## config.mk

```make
export PLATFORM = ihp-sg13g2
export DESIGN_NAME = conv_encoder
export DESIGN_NICKNAME = d
export VERILOG_FILES = /design/src/rtl/conv_encoder_pkg.sv /design/src/rtl/conv_encoder_skid.sv /design/src/rtl/conv_encoder.sv
export SDC_FILE = /design/constraint.sdc
export NUM_CORES = 1
export LEC_CHECK = 0
export BUFFER_PORTS_ARGS = -buffer_cell sg13g2_buf_2
export CAP_MARGIN = 20
export CORE_AREA = 20 20 201 204
export DETAILED_ROUTE_END_ITERATION = 10
export DIE_AREA = 0 0 221 224
export PLACE_DENSITY = 0.64
export SLEW_MARGIN = 20
export SYNTH_ARGS = -nofsm -noshare
export SYNTH_HDL_FRONTEND = slang
export SYNTH_SLANG_ARGS = --single-unit
export TNS_END_PERCENT = 20
```

## constraint.sdc

```tcl
create_clock -name aclk -period 3.4 [get_ports aclk]
set_input_delay 0.34 -clock aclk [delete_from_list [all_inputs] [get_ports aclk]]
set_output_delay 0.34 -clock aclk [all_outputs]
set_load 0.005 [all_outputs]
```

## src/rtl/conv_encoder_pkg.sv

```systemverilog
// IEEE 802.11a definitions shared by the convolutional encoder: RATE field codes,
// K=7 generator polynomials, puncture keep-masks and the rate-to-code-rate map.
// Latency: n/a (constants and pure functions only). Backpressure: n/a.
package conv_encoder_pkg;

   // SIGNAL-field RATE codes (4 bits, as transmitted in the PLCP header)
   localparam logic [3:0] RATE_6M  = 4'b1011;
   localparam logic [3:0] RATE_9M  = 4'b1111;
   localparam logic [3:0] RATE_12M = 4'b1010;
   localparam logic [3:0] RATE_18M = 4'b1110;
   localparam logic [3:0] RATE_24M = 4'b1001;
   localparam logic [3:0] RATE_36M = 4'b1101;
   localparam logic [3:0] RATE_48M = 4'b1000;
   localparam logic [3:0] RATE_54M = 4'b1100;

   // Generators applied to {newest bit, state[5:0]}; state[5] is the previous bit
   localparam logic [6:0] G0 = 7'o133;
   localparam logic [6:0] G1 = 7'o171;

   // Keep-masks over one puncture period of the unpunctured stream,
   // bit 0 = A0, bit 1 = B0, bit 2 = A1, ...
   localparam logic [3:0] PUNC_23_MASK = 4'b0111;   // A0 B0 A1
   localparam logic [5:0] PUNC_34_MASK = 6'b100111; // A0 B0 A1 B2

   typedef enum logic [1:0] {
      CR_1_2,
      CR_2_3,
      CR_3_4
   } code_rate_t;

   // Unknown codes fall back to rate 1/2
   function automatic code_rate_t code_rate(input logic [3:0] rate);
      code_rate_t cr;
      case (rate)
         RATE_48M:                              cr = CR_2_3;
         RATE_9M, RATE_18M, RATE_36M, RATE_54M: cr = CR_3_4;
         default:                               cr = CR_1_2;
      endcase
      return cr;
   endfunction

endpackage

```

## src/rtl/conv_encoder_skid.sv

```systemverilog
// Generic 2-entry valid/ready skid buffer (output register + skid register).
// Latency: 1 cycle from accept to output. Backpressure: s_rdy_o is registered
// (= skid empty), so there is no combinational path from m_rdy_i to s_rdy_o.
// Ports: clk_i/rst_i (async active-high), s_vld_i/s_rdy_o/s_dat_i upstream,
// m_vld_o/m_rdy_i/m_dat_o downstream.
module conv_encoder_skid #(
   parameter int PW = 8
) (
   input  logic          clk_i,
   input  logic          rst_i,
   input  logic          s_vld_i,
   output logic          s_rdy_o,
   input  logic [PW-1:0] s_dat_i,
   output logic          m_vld_o,
   input  logic          m_rdy_i,
   output logic [PW-1:0] m_dat_o
);

   logic          out_vld_q, out_vld_d;
   logic [PW-1:0] out_dat_q, out_dat_d;
   logic          skid_vld_q, skid_vld_d;
   logic [PW-1:0] skid_dat_q, skid_dat_d;
   logic          rdy_q;
   logic          push, pop;

   assign push = s_vld_i && rdy_q;
   assign pop  = out_vld_q && m_rdy_i;

   always_comb begin
      out_vld_d  = out_vld_q;
      out_dat_d  = out_dat_q;
      skid_vld_d = skid_vld_q;
      skid_dat_d = skid_dat_q;
      if (skid_vld_q) begin
         // Output is necessarily full here; refill it from skid when it pops
         if (pop) begin
            out_dat_d  = skid_dat_q;
            skid_vld_d = 1'b0;
         end
      end else if (push) begin
         if (!out_vld_q || pop) begin
            out_vld_d = 1'b1;
            out_dat_d = s_dat_i;
         end else begin
            skid_vld_d = 1'b1;
            skid_dat_d = s_dat_i;
         end
      end else if (pop) begin
         out_vld_d = 1'b0;
      end
   end

   always_ff @(posedge clk_i or posedge rst_i) begin
      if (rst_i) begin
         out_vld_q  <= 1'b0;
         out_dat_q  <= '0;
         skid_vld_q <= 1'b0;
         skid_dat_q <= '0;
         rdy_q      <= 1'b0;
      end else begin
         out_vld_q  <= out_vld_d;
         out_dat_q  <= out_dat_d;
         skid_vld_q <= skid_vld_d;
         skid_dat_q <= skid_dat_d;
         rdy_q      <= !skid_vld_d;
      end
   end

   assign s_rdy_o = rdy_q;
   assign m_vld_o = out_vld_q;
   assign m_dat_o = out_dat_q;

endmodule

```

## src/rtl/conv_encoder.sv

```systemverilog
// 802.11a K=7 convolutional encoder with 1/2, 2/3, 3/4 puncturing on AXI-Stream.
// Latency: 1 cycle (registered output), 1 beat/cycle. Backpressure: 2-entry skid,
// s_axis_tready registered; puncturing compiled in only with ENCODER_PUNCTURE_EN.
// Ports: aclk/areset; s_axis_{tdata,tuser,tvalid,tready,tlast} in (WIDTH bits,
// bit 0 first); m_axis_{tdata,tcount,tuser,tvalid,tready,tlast} out (LSB-aligned).
module conv_encoder
   import conv_encoder_pkg::*;
#(
   parameter int WIDTH = 24,
   parameter int CW    = $clog2(2*WIDTH+1)
) (
   input  logic               aclk,
   input  logic               areset,
   input  logic [WIDTH-1:0]   s_axis_tdata,
   input  logic [3:0]         s_axis_tuser,
   input  logic               s_axis_tvalid,
   output logic               s_axis_tready,
   input  logic               s_axis_tlast,
   output logic [2*WIDTH-1:0] m_axis_tdata,
   output logic [CW-1:0]      m_axis_tcount,
   output logic [3:0]         m_axis_tuser,
   output logic               m_axis_tvalid,
   input  logic               m_axis_tready,
   output logic               m_axis_tlast
);

   localparam int PW = 2*WIDTH + CW + 4 + 1;
   localparam logic [CW-1:0] CNT_1_2 = CW'(2*WIDTH);

   logic [5:0]         state_q, state_d, enc_state;
   logic               lock_q;
   logic [3:0]         rate_q, rate_eff;
   logic               accept;
   logic [2*WIDTH-1:0] raw, enc_dat;
   logic [CW-1:0]      enc_cnt;
   logic [PW-1:0]      skid_in, skid_out;

   assign accept   = s_axis_tvalid && s_axis_tready;
   // Rate is taken from the first beat of a frame and held until its tlast beat
   assign rate_eff = lock_q ? rate_q : s_axis_tuser;

   // Unpunctured A/B stream, A_i at bit 2i, B_i at bit 2i+1
   always_comb begin
      enc_state = state_q;
      raw       = '0;
      for (int i = 0; i < WIDTH; i++) begin
         raw[2*i]   = ^(G0 & {s_axis_tdata[i], enc_state});
         raw[2*i+1] = ^(G1 & {s_axis_tdata[i], enc_state});
         enc_state  = {s_axis_tdata[i], enc_state[5:1]};
      end
   end

   // Every frame starts from the zero state
   assign state_d = s_axis_tlast ? 6'd0 : enc_state;

`ifdef ENCODER_PUNCTURE_EN
   localparam logic [CW-1:0] CNT_2_3 = CW'(3*WIDTH/2);
   localparam logic [CW-1:0] CNT_3_4 = CW'(4*WIDTH/3);

   logic [2*WIDTH-1:0] punc23, punc34;

   // Compact kept bits of each puncture period; WIDTH % 6 == 0 keeps periods beat-aligned
   always_comb begin
      int k;
      punc23 = '0;
      punc34 = '0;
      k      = 0;
      for (int g = 0; g < WIDTH/2; g++) begin
         k = 0;
         for (int j = 0; j < 4; j++) begin
            if (PUNC_23_MASK[j]) begin
               punc23[3*g+k] = raw[4*g+j];
               k++;
            end
         end
      end
      for (int g = 0; g < WIDTH/3; g++) begin
         k = 0;
         for (int j = 0; j < 6; j++) begin
            if (PUNC_34_MASK[j]) begin
               punc34[4*g+k] = raw[6*g+j];
               k++;
            end
         end
      end
   end

   always_comb begin
      enc_dat = raw;
      enc_cnt = CNT_1_2;
      case (code_rate(rate_eff))
         CR_2_3: begin
            enc_dat = punc23;
            enc_cnt = CNT_2_3;
         end
         CR_3_4: begin
            enc_dat = punc34;
            enc_cnt = CNT_3_4;
         end
         default: ;
      endcase
   end
`else
   assign enc_dat = raw;
   assign enc_cnt = CNT_1_2;
`endif

   always_ff @(posedge aclk or posedge areset) begin
      if (areset) begin
         state_q <= '0;
         lock_q  <= 1'b0;
         rate_q  <= '0;
      end else if (accept) begin
         state_q <= state_d;
         lock_q  <= !s_axis_tlast;
         rate_q  <= rate_eff;
      end
   end

   assign skid_in = {enc_dat, enc_cnt, rate_eff, s_axis_tlast};

   conv_encoder_skid #(
      .PW (PW)
   ) u_skid (
      .clk_i   (aclk),
      .rst_i   (areset),
      .s_vld_i (s_axis_tvalid),
      .s_rdy_o (s_axis_tready),
      .s_dat_i (skid_in),
      .m_vld_o (m_axis_tvalid),
      .m_rdy_i (m_axis_tready),
      .m_dat_o (skid_out)
   );

   assign {m_axis_tdata, m_axis_tcount, m_axis_tuser, m_axis_tlast} = skid_out;

endmodule

```

==> impl_metrics.py, run 1 <==
metrics = {
    "outcome": {
        "status": "finished, violations left",
        "violations": "max-fanout violations",
    },
    "place": {
        "hpwl_um": 21000,
        "dp_slack_ns": 1.41,
        "gp_congestion": 0.508,
        "numPortBuffers": 89,
    },
    "setup_path": {
        "end_kind": "flop",
        "r2r_setup_slack_ns": 1.38,
        "cp_data_required_time_ns": 3.64,
        "worst_ep_arrival_time_ns": 2.26,
        "crit_type": "flop to flop",
        "cp-start-kind": "flop",
        "worstPathMaxFanout": 8,
    },
    "power_and_ir_drop": {
        "power.density_nw_per_um2": 447,
        "ir_worst_vdd_v": 0.0122,
        "total_power_w": 0.00674,
        "p_leak_nw": 1160,
    },
    "logic_synthesis": {
        "synth_flop_cell": "dfrbpq_1",
        "syn_area_um2": 12900,
        "synth_seq_cells": 122,
        "yosys-top-cells-count": "dfrbpq_1, nand2_1, xnor2_1, nand3_1, o21ai_1",
        "syn_area_per_cell_um2": 17.1,
        "ys_seq_area_share_pct": 46.3,
        "synth_cells": 754,
        "yosysWarnings": 1,
        "yosysMostFrequentCell": "dfrbpq_1",
        "netlist.area_leader.share_pct": 46.3,
        "synth.distinct_cells": 27,
        "synth_area_leaders": "dfrbpq_1, xnor2_1, nand2_1",
        "synth_area_leader_cell": "dfrbpq_1",
    },
    "timing": {
        "final-setup-viol-count": 0,
        "slew_headroom_pct": 83.5,
        "period_share_pct": 59.4,
        "finalCriticalPeriod_ns": 2.02,
        "worst_slew_pin_slew_ns": 0.413,
        "max_freq_ghz": 0.495,
        "slew_violations": 0,
        "drv_fanout": 1,
        "hold_viol": 0,
        "setup_tns_ns": 0,
        "rsz0062_at_grt": "false",
        "clock_skew_ns": 0.00870,
        "setup_slack_ns": 1.38,
    },
    "die": {
        "die_w_um": 221,
        "num_tap_cells": 0,
        "fp.coreArea_um2": 32100,
        "die_h_um": 224,
        "io_pins": 94,
        "row_count": 47,
        "dieArea_um2": 49500,
        "start_util_pct": 40.3,
    },
    "drt": {
        "dr.pass1.iters": 5,
        "drtAntennaViolNets": 0,
        "route.detailed.wl_per_inst_um": 30.0,
        "vias": 5803,
        "wl_um": 27300,
        "routed_via_density": 6.37,
        "dr.first_iter.drc_count": 242,
        "drc": 0,
    },
    "cts": {
        "postCtsHoldBufs": 0,
        "clockBufferDepth": 3,
        "cts_made_buffers": 49,
        "clock_latency_ns": 0.37,
        "path_clk_slew_ns": 0.02,
        "h-tree-depth": 5,
        "cts_tree": "done",
        "cts_resized": 0,
        "postCtsSetupRepairBufs": 0,
        "cts_root_buf": "buf_8",
        "numClockSinks": 122,
    },
    "global_route": {
        "track_usage_pct": 7.35,
        "antenna_found_initial": 0,
        "grt_pass1_vias": 6160,
        "grt_max_degree": 17,
        "overflow": 0,
        "grt_pass1_wl_um": 41800,
    },
    "final_layout": {
        "fillers": 1899,
        "syn_to_final_growth_pct": 16.7,
        "num_antenna_cells": 0,
        "layout.nets": 940,
        "drive_gt1_share_pct": 15.5,
    },
    "flow_run": {
        "drv_cap": 0,
    },
    "hold_path": {
        "holdCritPathClass": "primary input to flop",
    },
}
[power by group]
| part | switching, W | internal (W) | total, W |
|---|---|---|---|
| registers | 0.000225 | 0.00282 | 0.00305 |
| clock network | 0.000554 | 0.00140 | 0.00195 |
| logic | 0.00101 | 0.000727 | 0.00174 |
[final cells by class]
| type | count | area, µm² | share of cell area (%) |
|---|---|---|---|
| tie | 4 | 29.0 | 0.193 |
| clock inverter | 6 | 32.7 | 0.217 |
| sequential | 122 | 5980 | 39.6 |
| inverter | 5 | 32.7 | 0.217 |
| multi-input combinational | 548 | 6060 | 40.2 |
| timing repair buffer | 177 | 1450 | 9.59 |
| clock buffer | 49 | 1500 | 9.98 |
[cells in the final DEF (no fill, tap or decap), types with 2 or more instances in the layout]
cell type  netlist  final
a21oi_1         11     11
and2_1           2      2
and4_1           3      3
buf_1           35     88
buf_16           0     16
buf_2           25     89
buf_8           11     33
dfrbpq_1       122    122
inv_1            4     10
mux2_1          31     31
nand2_1        116    116
nand2b_1        10     10
nand3_1         74     74
nand3b_1         3      3
nand4_1         52     52
nor2_1           3      3
nor2b_1          5      5
nor3_1           4      4
o21ai_1         69     69
or4_1           29     29
or4_2            2      2
tielo            1      4
xnor2_1         82     82
xor2_1          50     50
[sequential cells by signal, summed over array words and instances, names as in the netlist]
register,count
u_skid.m_dat_o,54
lock_q,1
u_skid.s_rdy_o,1
state_q,6
u_skid.skid_vld_q,1
u_skid.skid_dat_q,54
rate_q,4
u_skid.m_vld_o,1
[final timing paths]
kind                                            start                    end  depth (start not counted)
worst max-delay path                u_skid.skid_vld_q     u_skid.m_dat_o[12]                         10
worst min-delay path                     s_axis_tlast                 lock_q                          2
worst max register to register      u_skid.skid_vld_q     u_skid.m_dat_o[12]                         10
worst min register to register  u_skid.skid_dat_q[38]  u_skid.skid_dat_q[38]                          2
max in group asynchronous                      areset             state_q[2]                          5
min in group asynchronous                      areset  u_skid.skid_dat_q[20]                          2
[per-stage QoR]
stage | utilization [%] | cells | hold WS [ns] | area, µm²
after floorplan | - | 757 | 0.261 | 12900
after global placement | 42.2 | 856 | 0.271 | 13500
final | 47.0 | 911 | 0.134 | 15100
after detailed placement | 42.2 | 856 | 0.276 | 13500
after global routing | 47.0 | 911 | 0.104 | 15100
after CTS | 47.0 | 911 | 0.110 | 15100
[layer usage]
metal   global-route usage, %  routed length (µm)  up-vias
Metal1                      -                   -     3020
Metal2                   17.3               14000     2690
Metal3                   12.5               12700       93
Metal4                      0                 572        0
Metal5                      0                   0        -
[cells by family after synthesis]
| kind of cell | Yosys count | share of synthesized area (%) |
|---|---|---|
| other cells | 1 | 0.0562 |
| buf+inv | 83 | 6.77 |
| flops | 122 | 46.3 |
| simple gates | 304 | 22.0 |
| compound gates | 81 | 5.72 |
| xor+xnor | 132 | 14.8 |
| mux | 31 | 4.36 |
[worst max-delay path: stages (launching register included)]
cell,delay [ns]
dfrbpq_1,0.21
buf_1,0.18
buf_1,0.20
a21o_1,0.12
nand3_1,0.30
buf_1,0.20
buf_1,0.13
buf_1,0.15
buf_1,0.13
or4_1,0.22
nand4_1,0.05
No activity file was read; power rests on OpenSTA's default activity.
==> run 2: changes to the inputs <==
PLACE_DENSITY = 0.66   (was 0.64)
clock period = 1.74 ns   (was 3.4 ns; I/O delays follow)
==> impl_metrics.py, run 2 (synthesis results as in run 1) <==
metrics = {
    "setup_path": {
        "r2r_setup_slack_ns": 0.40,
        "worstPathMaxFanout": 8,
        "crit_type": "flop to flop",
        "r2r_cells": 7,
        "cp-start-kind": "flop",
        "end_kind": "flop",
        "reg2reg_to": "u_skid.skid_dat_q[33]",
        "cp_data_required_time_ns": 1.99,
        "worst_ep_arrival_time_ns": 1.59,
        "regToRegStartpoint": "u_skid.m_vld_o",
    },
    "cts": {
        "path_clk_slew_ns": 0.02,
        "clockBufferDepth": 3,
        "postCtsSetupRepairBufs": 0,
        "cts_made_buffers": 49,
        "numClockSinks": 122,
        "cts_root_buf": "buf_8",
        "cts_resized": 0,
        "h-tree-depth": 5,
        "cts_tree": "done",
        "postCtsHoldBufs": 1,
        "clock_latency_ns": 0.38,
    },
    "hold_path": {
        "hp-start": "s_axis_tdata[23]",
        "hold_depth": 3,
        "hold_path_end": "state_q[5]",
        "holdCritPathClass": "primary input to flop",
    },
    "drt": {
        "route.detailed.wl_per_inst_um": 29.2,
        "vias": 5834,
        "drtAntennaViolNets": 0,
        "drc": 0,
        "wl_um": 27100,
        "routed_via_density": 6.29,
        "dr.first_iter.drc_count": 241,
        "dr.pass1.iters": 4,
    },
    "timing": {
        "hold_viol": 0,
        "finalCriticalPeriod_ns": 1.34,
        "rsz0062_at_grt": "false",
        "clock_skew_ns": 0.0151,
        "setup_slack_ns": 0.398,
        "slew_headroom_pct": 83.8,
        "setup_tns_ns": 0,
        "period_share_pct": 77.1,
        "max_freq_ghz": 0.745,
        "slew_violations": 0,
        "worst_slew_pin_slew_ns": 0.407,
        "drv_fanout": 1,
        "final-setup-viol-count": 0,
    },
    "global_route": {
        "grt_max_degree": 17,
        "grt_pass1_vias": 6094,
        "overflow": 0,
        "grt_pass1_wl_um": 42000,
        "antenna_found_initial": 0,
        "track_usage_pct": 7.36,
    },
    "final_layout": {
        "layout_common_cells": "dfrbpq_1, nand2_1, buf_2",
        "drive_gt1_share_pct": 16.6,
        "final_cell_count_no_fill": 928,
        "multi_input_area_um2": 6060,
        "layout_commonest_cell": "dfrbpq_1",
        "layout.nets": 957,
        "syn_to_final_growth_pct": 18.1,
        "ff_latch_area_um2": 5980,
        "num_antenna_cells": 0,
        "fillers": 1880,
        "final_util_pct": 47.6,
    },
    "die": {
        "start_util_pct": 40.3,
        "num_tap_cells": 0,
        "die_w_um": 221,
        "die_h_um": 224,
        "fp.coreArea_um2": 32100,
        "row_count": 47,
        "dieArea_um2": 49500,
        "io_pins": 94,
    },
    "place": {
        "dp_slack_ns": 0.368,
        "placed_cells": 872,
        "hpwl_um": 20900,
        "numPortBuffers": 89,
        "gp_congestion": 0.509,
    },
    "outcome": {
        "status": "finished, violations left",
        "violations": "max-fanout violations",
    },
    "power_and_ir_drop": {
        "p_leak_nw": 1150,
        "ir_worst_vdd_v": 0.0188,
        "power.density_nw_per_um2": 868,
    },
    "flow_run": {
        "drv_cap": 0,
    },
}
[run 2: cell types whose count changed in the layout (fill, tap and decap cells not counted)]
| cell | previous run | this run |
|---|---|---|
| dlygate4sd3_1 | 0 | 1 |
| buf_4 | 0 | 3 |
| buf_2 | 89 | 98 |
| inv_1 | 10 | 9 |
| buf_1 | 88 | 92 |
| inv_2 | 0 | 1 |
[run 2: worst max-delay path: stages, from the launching register on]
cell	delay, ns
dfrbpq_1	0.23
nor2b_1	0.15
nand3_1	0.33
buf_4	0.19
buf_2	0.08
buf_1	0.14
nand2_1	0.07
o21ai_1	0.04
[run 2: worst max-delay path by stage]
stage	cells after the start	to	slack [ns]	startpoint
after floorplan	1	lock_q	0.29	areset
after global placement	5	u_skid.m_dat_o[38]	0.41	s_axis_tdata[12]
final	7	u_skid.skid_dat_q[33]	0.40	u_skid.m_vld_o
after global routing	7	u_skid.skid_dat_q[33]	0.26	u_skid.m_vld_o
after CTS	7	u_skid.skid_dat_q[33]	0.37	u_skid.m_vld_o
after detailed placement	7	u_skid.skid_dat_q[38]	0.37	u_skid.m_vld_o
[run 2: through the flow]
step,instance area [µm²],total power [W],hold slack (ns)
floorplan,12900,0.00827,0.261
global placement,13700,0.00936,0.272
detailed placement,13700,0.00943,0.277
CTS,15300,0.0133,0.0180
global route,15300,0.0139,0.00827
finish,15300,0.0132,0.0168
[run 2: cell type report]
| cell class | count | share of cell area, % |
|---|---|---|
| Multi-Input combinational cell | 548 | 39.7 |
| Sequential cell | 122 | 39.2 |
| Timing Repair Buffer | 194 | 10.6 |
| Clock buffer | 49 | 9.86 |
| Inverter | 5 | 0.226 |
| Clock inverter | 6 | 0.214 |
| Tie cell | 4 | 0.190 |
[run 2: power by group]
| group | internal [W] | switching, W |
|---|---|---|
| logic | 0.00147 | 0.00199 |
| clock network | 0.00273 | 0.00111 |
| registers | 0.00552 | 0.000430 |
[run 2: routing by layer]
layer   wire length (µm)  global-route usage (%)  vias up  share of wire (%)
Metal5                 0                       0        -                  0
Metal4               543                  0.0262        0                2.0
Metal3             12600                    12.4      105                 46
Metal2             14000                    17.5     2690                 52
Metal1                 -                       -     3039                  -
==> run 3: changes to the inputs <==
PLACE_DENSITY = 0.64   (was 0.66)
clock period = 1.38 ns   (was 1.74 ns; I/O delays follow)
==> impl_metrics.py, run 3 (synthesis results as in run 1) <==
metrics = {
    "outcome": {
        "status": "finished, violations left",
        "violations": "max-fanout violations",
    },
    "drt": {
        "dr.first_iter.drc_count": 224,
        "drc": 0,
        "routed_via_density": 6.27,
        "route.detailed.wl_per_inst_um": 28.9,
        "drtAntennaViolNets": 0,
        "dr.pass1.iters": 7,
        "wl_um": 27400,
        "vias": 5941,
    },
    "cts": {
        "clockBufferDepth": 3,
        "path_clk_slew_ns": 0.02,
        "cts_made_buffers": 49,
        "cts_tree": "done",
        "clock_latency_ns": 0.38,
        "numClockSinks": 122,
        "cts_root_buf": "buf_8",
        "postCtsSetupRepairBufs": 0,
        "h-tree-depth": 5,
    },
    "final_layout": {
        "final_util_pct": 48.3,
        "layout.nets": 977,
        "syn_to_final_growth_pct": 19.8,
        "multi_input_area_um2": 6060,
        "fillers": 1873,
        "ff_latch_area_um2": 5980,
        "layout_common_cells": "dfrbpq_1, nand2_1, buf_1",
        "layout_commonest_cell": "dfrbpq_1",
        "drive_gt1_share_pct": 16.9,
        "num_antenna_cells": 0,
        "finalInstanceArea_um2": 15500,
    },
    "timing": {
        "slew_headroom_pct": 85.7,
        "clock_skew_ns": 0.0176,
        "max_freq_ghz": 0.800,
        "setup_tns_ns": 0,
        "final-setup-viol-count": 0,
        "rsz0062_at_grt": "false",
        "period_share_pct": 90.6,
        "hold_viol": 0,
        "slew_violations": 0,
        "worst_slew_pin_slew_ns": 0.359,
        "drv_fanout": 1,
        "finalCriticalPeriod_ns": 1.25,
        "whs_ns": 0.0328,
    },
    "setup_path": {
        "worstPathMaxFanout": 8,
        "crit_chain": "buf_1, buf_1, buf_1, buf_1, or4_1, nand4_1",
        "cp-start-kind": "flop",
        "worst_ep_arrival_time_ns": 1.49,
        "crit_type": "flop to flop",
        "cp_slowest_cell": "dfrbpq_1",
        "cp_data_required_time_ns": 1.62,
        "end_kind": "flop",
        "cpMostUsedCell": "buf_1",
        "slowest_delay_ns": 0.26,
    },
    "global_route": {
        "antenna_found_initial": 0,
        "grt_use_metal2_pct": 17.9,
        "grt_use_metal3_pct": 12.4,
        "track_usage_pct": 7.45,
        "grt_pass1_vias": 6311,
        "grt_pass1_wl_um": 42500,
        "globalRoutemetal4Util_pct": 0,
        "grt_max_degree": 17,
        "overflow": 0,
        "busiest_layer": "Metal2",
    },
    "flow_run": {
        "drv_cap": 0,
    },
    "die": {
        "io_pins": 94,
        "row_count": 47,
        "die_w_um": 221,
        "fp.coreArea_um2": 32100,
        "die_h_um": 224,
        "dieArea_um2": 49500,
        "start_util_pct": 40.3,
        "num_tap_cells": 0,
    },
    "hold_path": {
        "holdCritPathClass": "primary input to flop",
    },
    "power_and_ir_drop": {
        "ir_worst_vdd_v": 0.0708,
        "p_leak_nw": 1140,
        "total_power_w": 0.0168,
        "power.density_nw_per_um2": 1090,
    },
    "place": {
        "gp_congestion": 0.511,
        "place_area_um2": 13900,
        "numPortBuffers": 89,
        "hpwl_um": 21000,
    },
}
==> run 3: changes by cell type in the layout (fill, tap and decap cells not counted) <==
cell           delta
buf_4             +2
buf_8             +2
inv_4             +1
inv_2             -1
dlygate4sd3_1     +3
buf_2             +2
buf_1            +11
==> run 3: critical path: cells and delay by family (launching register included) <==
kind / cells / cell delay (ns)
and+or+nand+nor: 2 / 0.22
buffers and inverters: 4 / 0.64
DFF: 1 / 0.26
==> run 3: final cells by class <==
class,instances,area share (%)
timing repair buffer,214,11.9
tie,4,0.188
clock inverter,6,0.211
inverter,5,0.246
clock buffer,49,9.72
multi-input combinational,548,39.1
sequential,122,38.6
==> run 3: layer usage <==
metal	vias to the layer above	routed length, µm
Metal5	-	53
Metal2	2735	14100
Metal1	3084	-
Metal4	4	659
Metal3	118	12600
==> run 3: stage by stage <==
| stage | cells | setup slack, ns |
|---|---|---|
| 2_1_floorplan | 757 | 0.313 |
| 3_3_place_gp | 889 | 0.122 |
| 3_5_place_dp | 889 | 0.125 |
| 4_1_cts | 947 | 0.147 |
| 5_1_grt | 948 | 0.0260 |
| 6_report | 948 | 0.130 |
==> run 3: final timing paths <==
| check | start | end | slack (ns) | depth (start not counted) |
|---|---|---|---|---|
| setup reg to reg | u_skid.skid_vld_q | u_skid.m_dat_o[43] | 0.13 | 6 |
| max in group asynchronous | areset | u_skid.skid_dat_q[56] | 0.51 | 5 |
| hold reg to reg | u_skid.skid_dat_q[22] | u_skid.skid_dat_q[22] | 0.28 | 2 |
| min in group asynchronous | areset | u_skid.m_dat_o[21] | 0.39 | 3 |
| hold / removal | s_axis_tdata[19] | state_q[1] | 0.03 | 3 |
| setup / recovery | u_skid.skid_vld_q | u_skid.m_dat_o[43] | 0.13 | 6 |
==> run 3: where the power goes <==
part           internal (W)  switching (W)  total [W]
Sequential          0.00695       0.000544    0.00750
Clock               0.00344        0.00139    0.00483
Combinational       0.00197        0.00254    0.00451
==> run 3: what timing repair did <==
action | in CTS | in global routing
resized for setup | 0 | 0
endpoints found under the hold margin | 3 | 1
hold buffers | 3 | 1
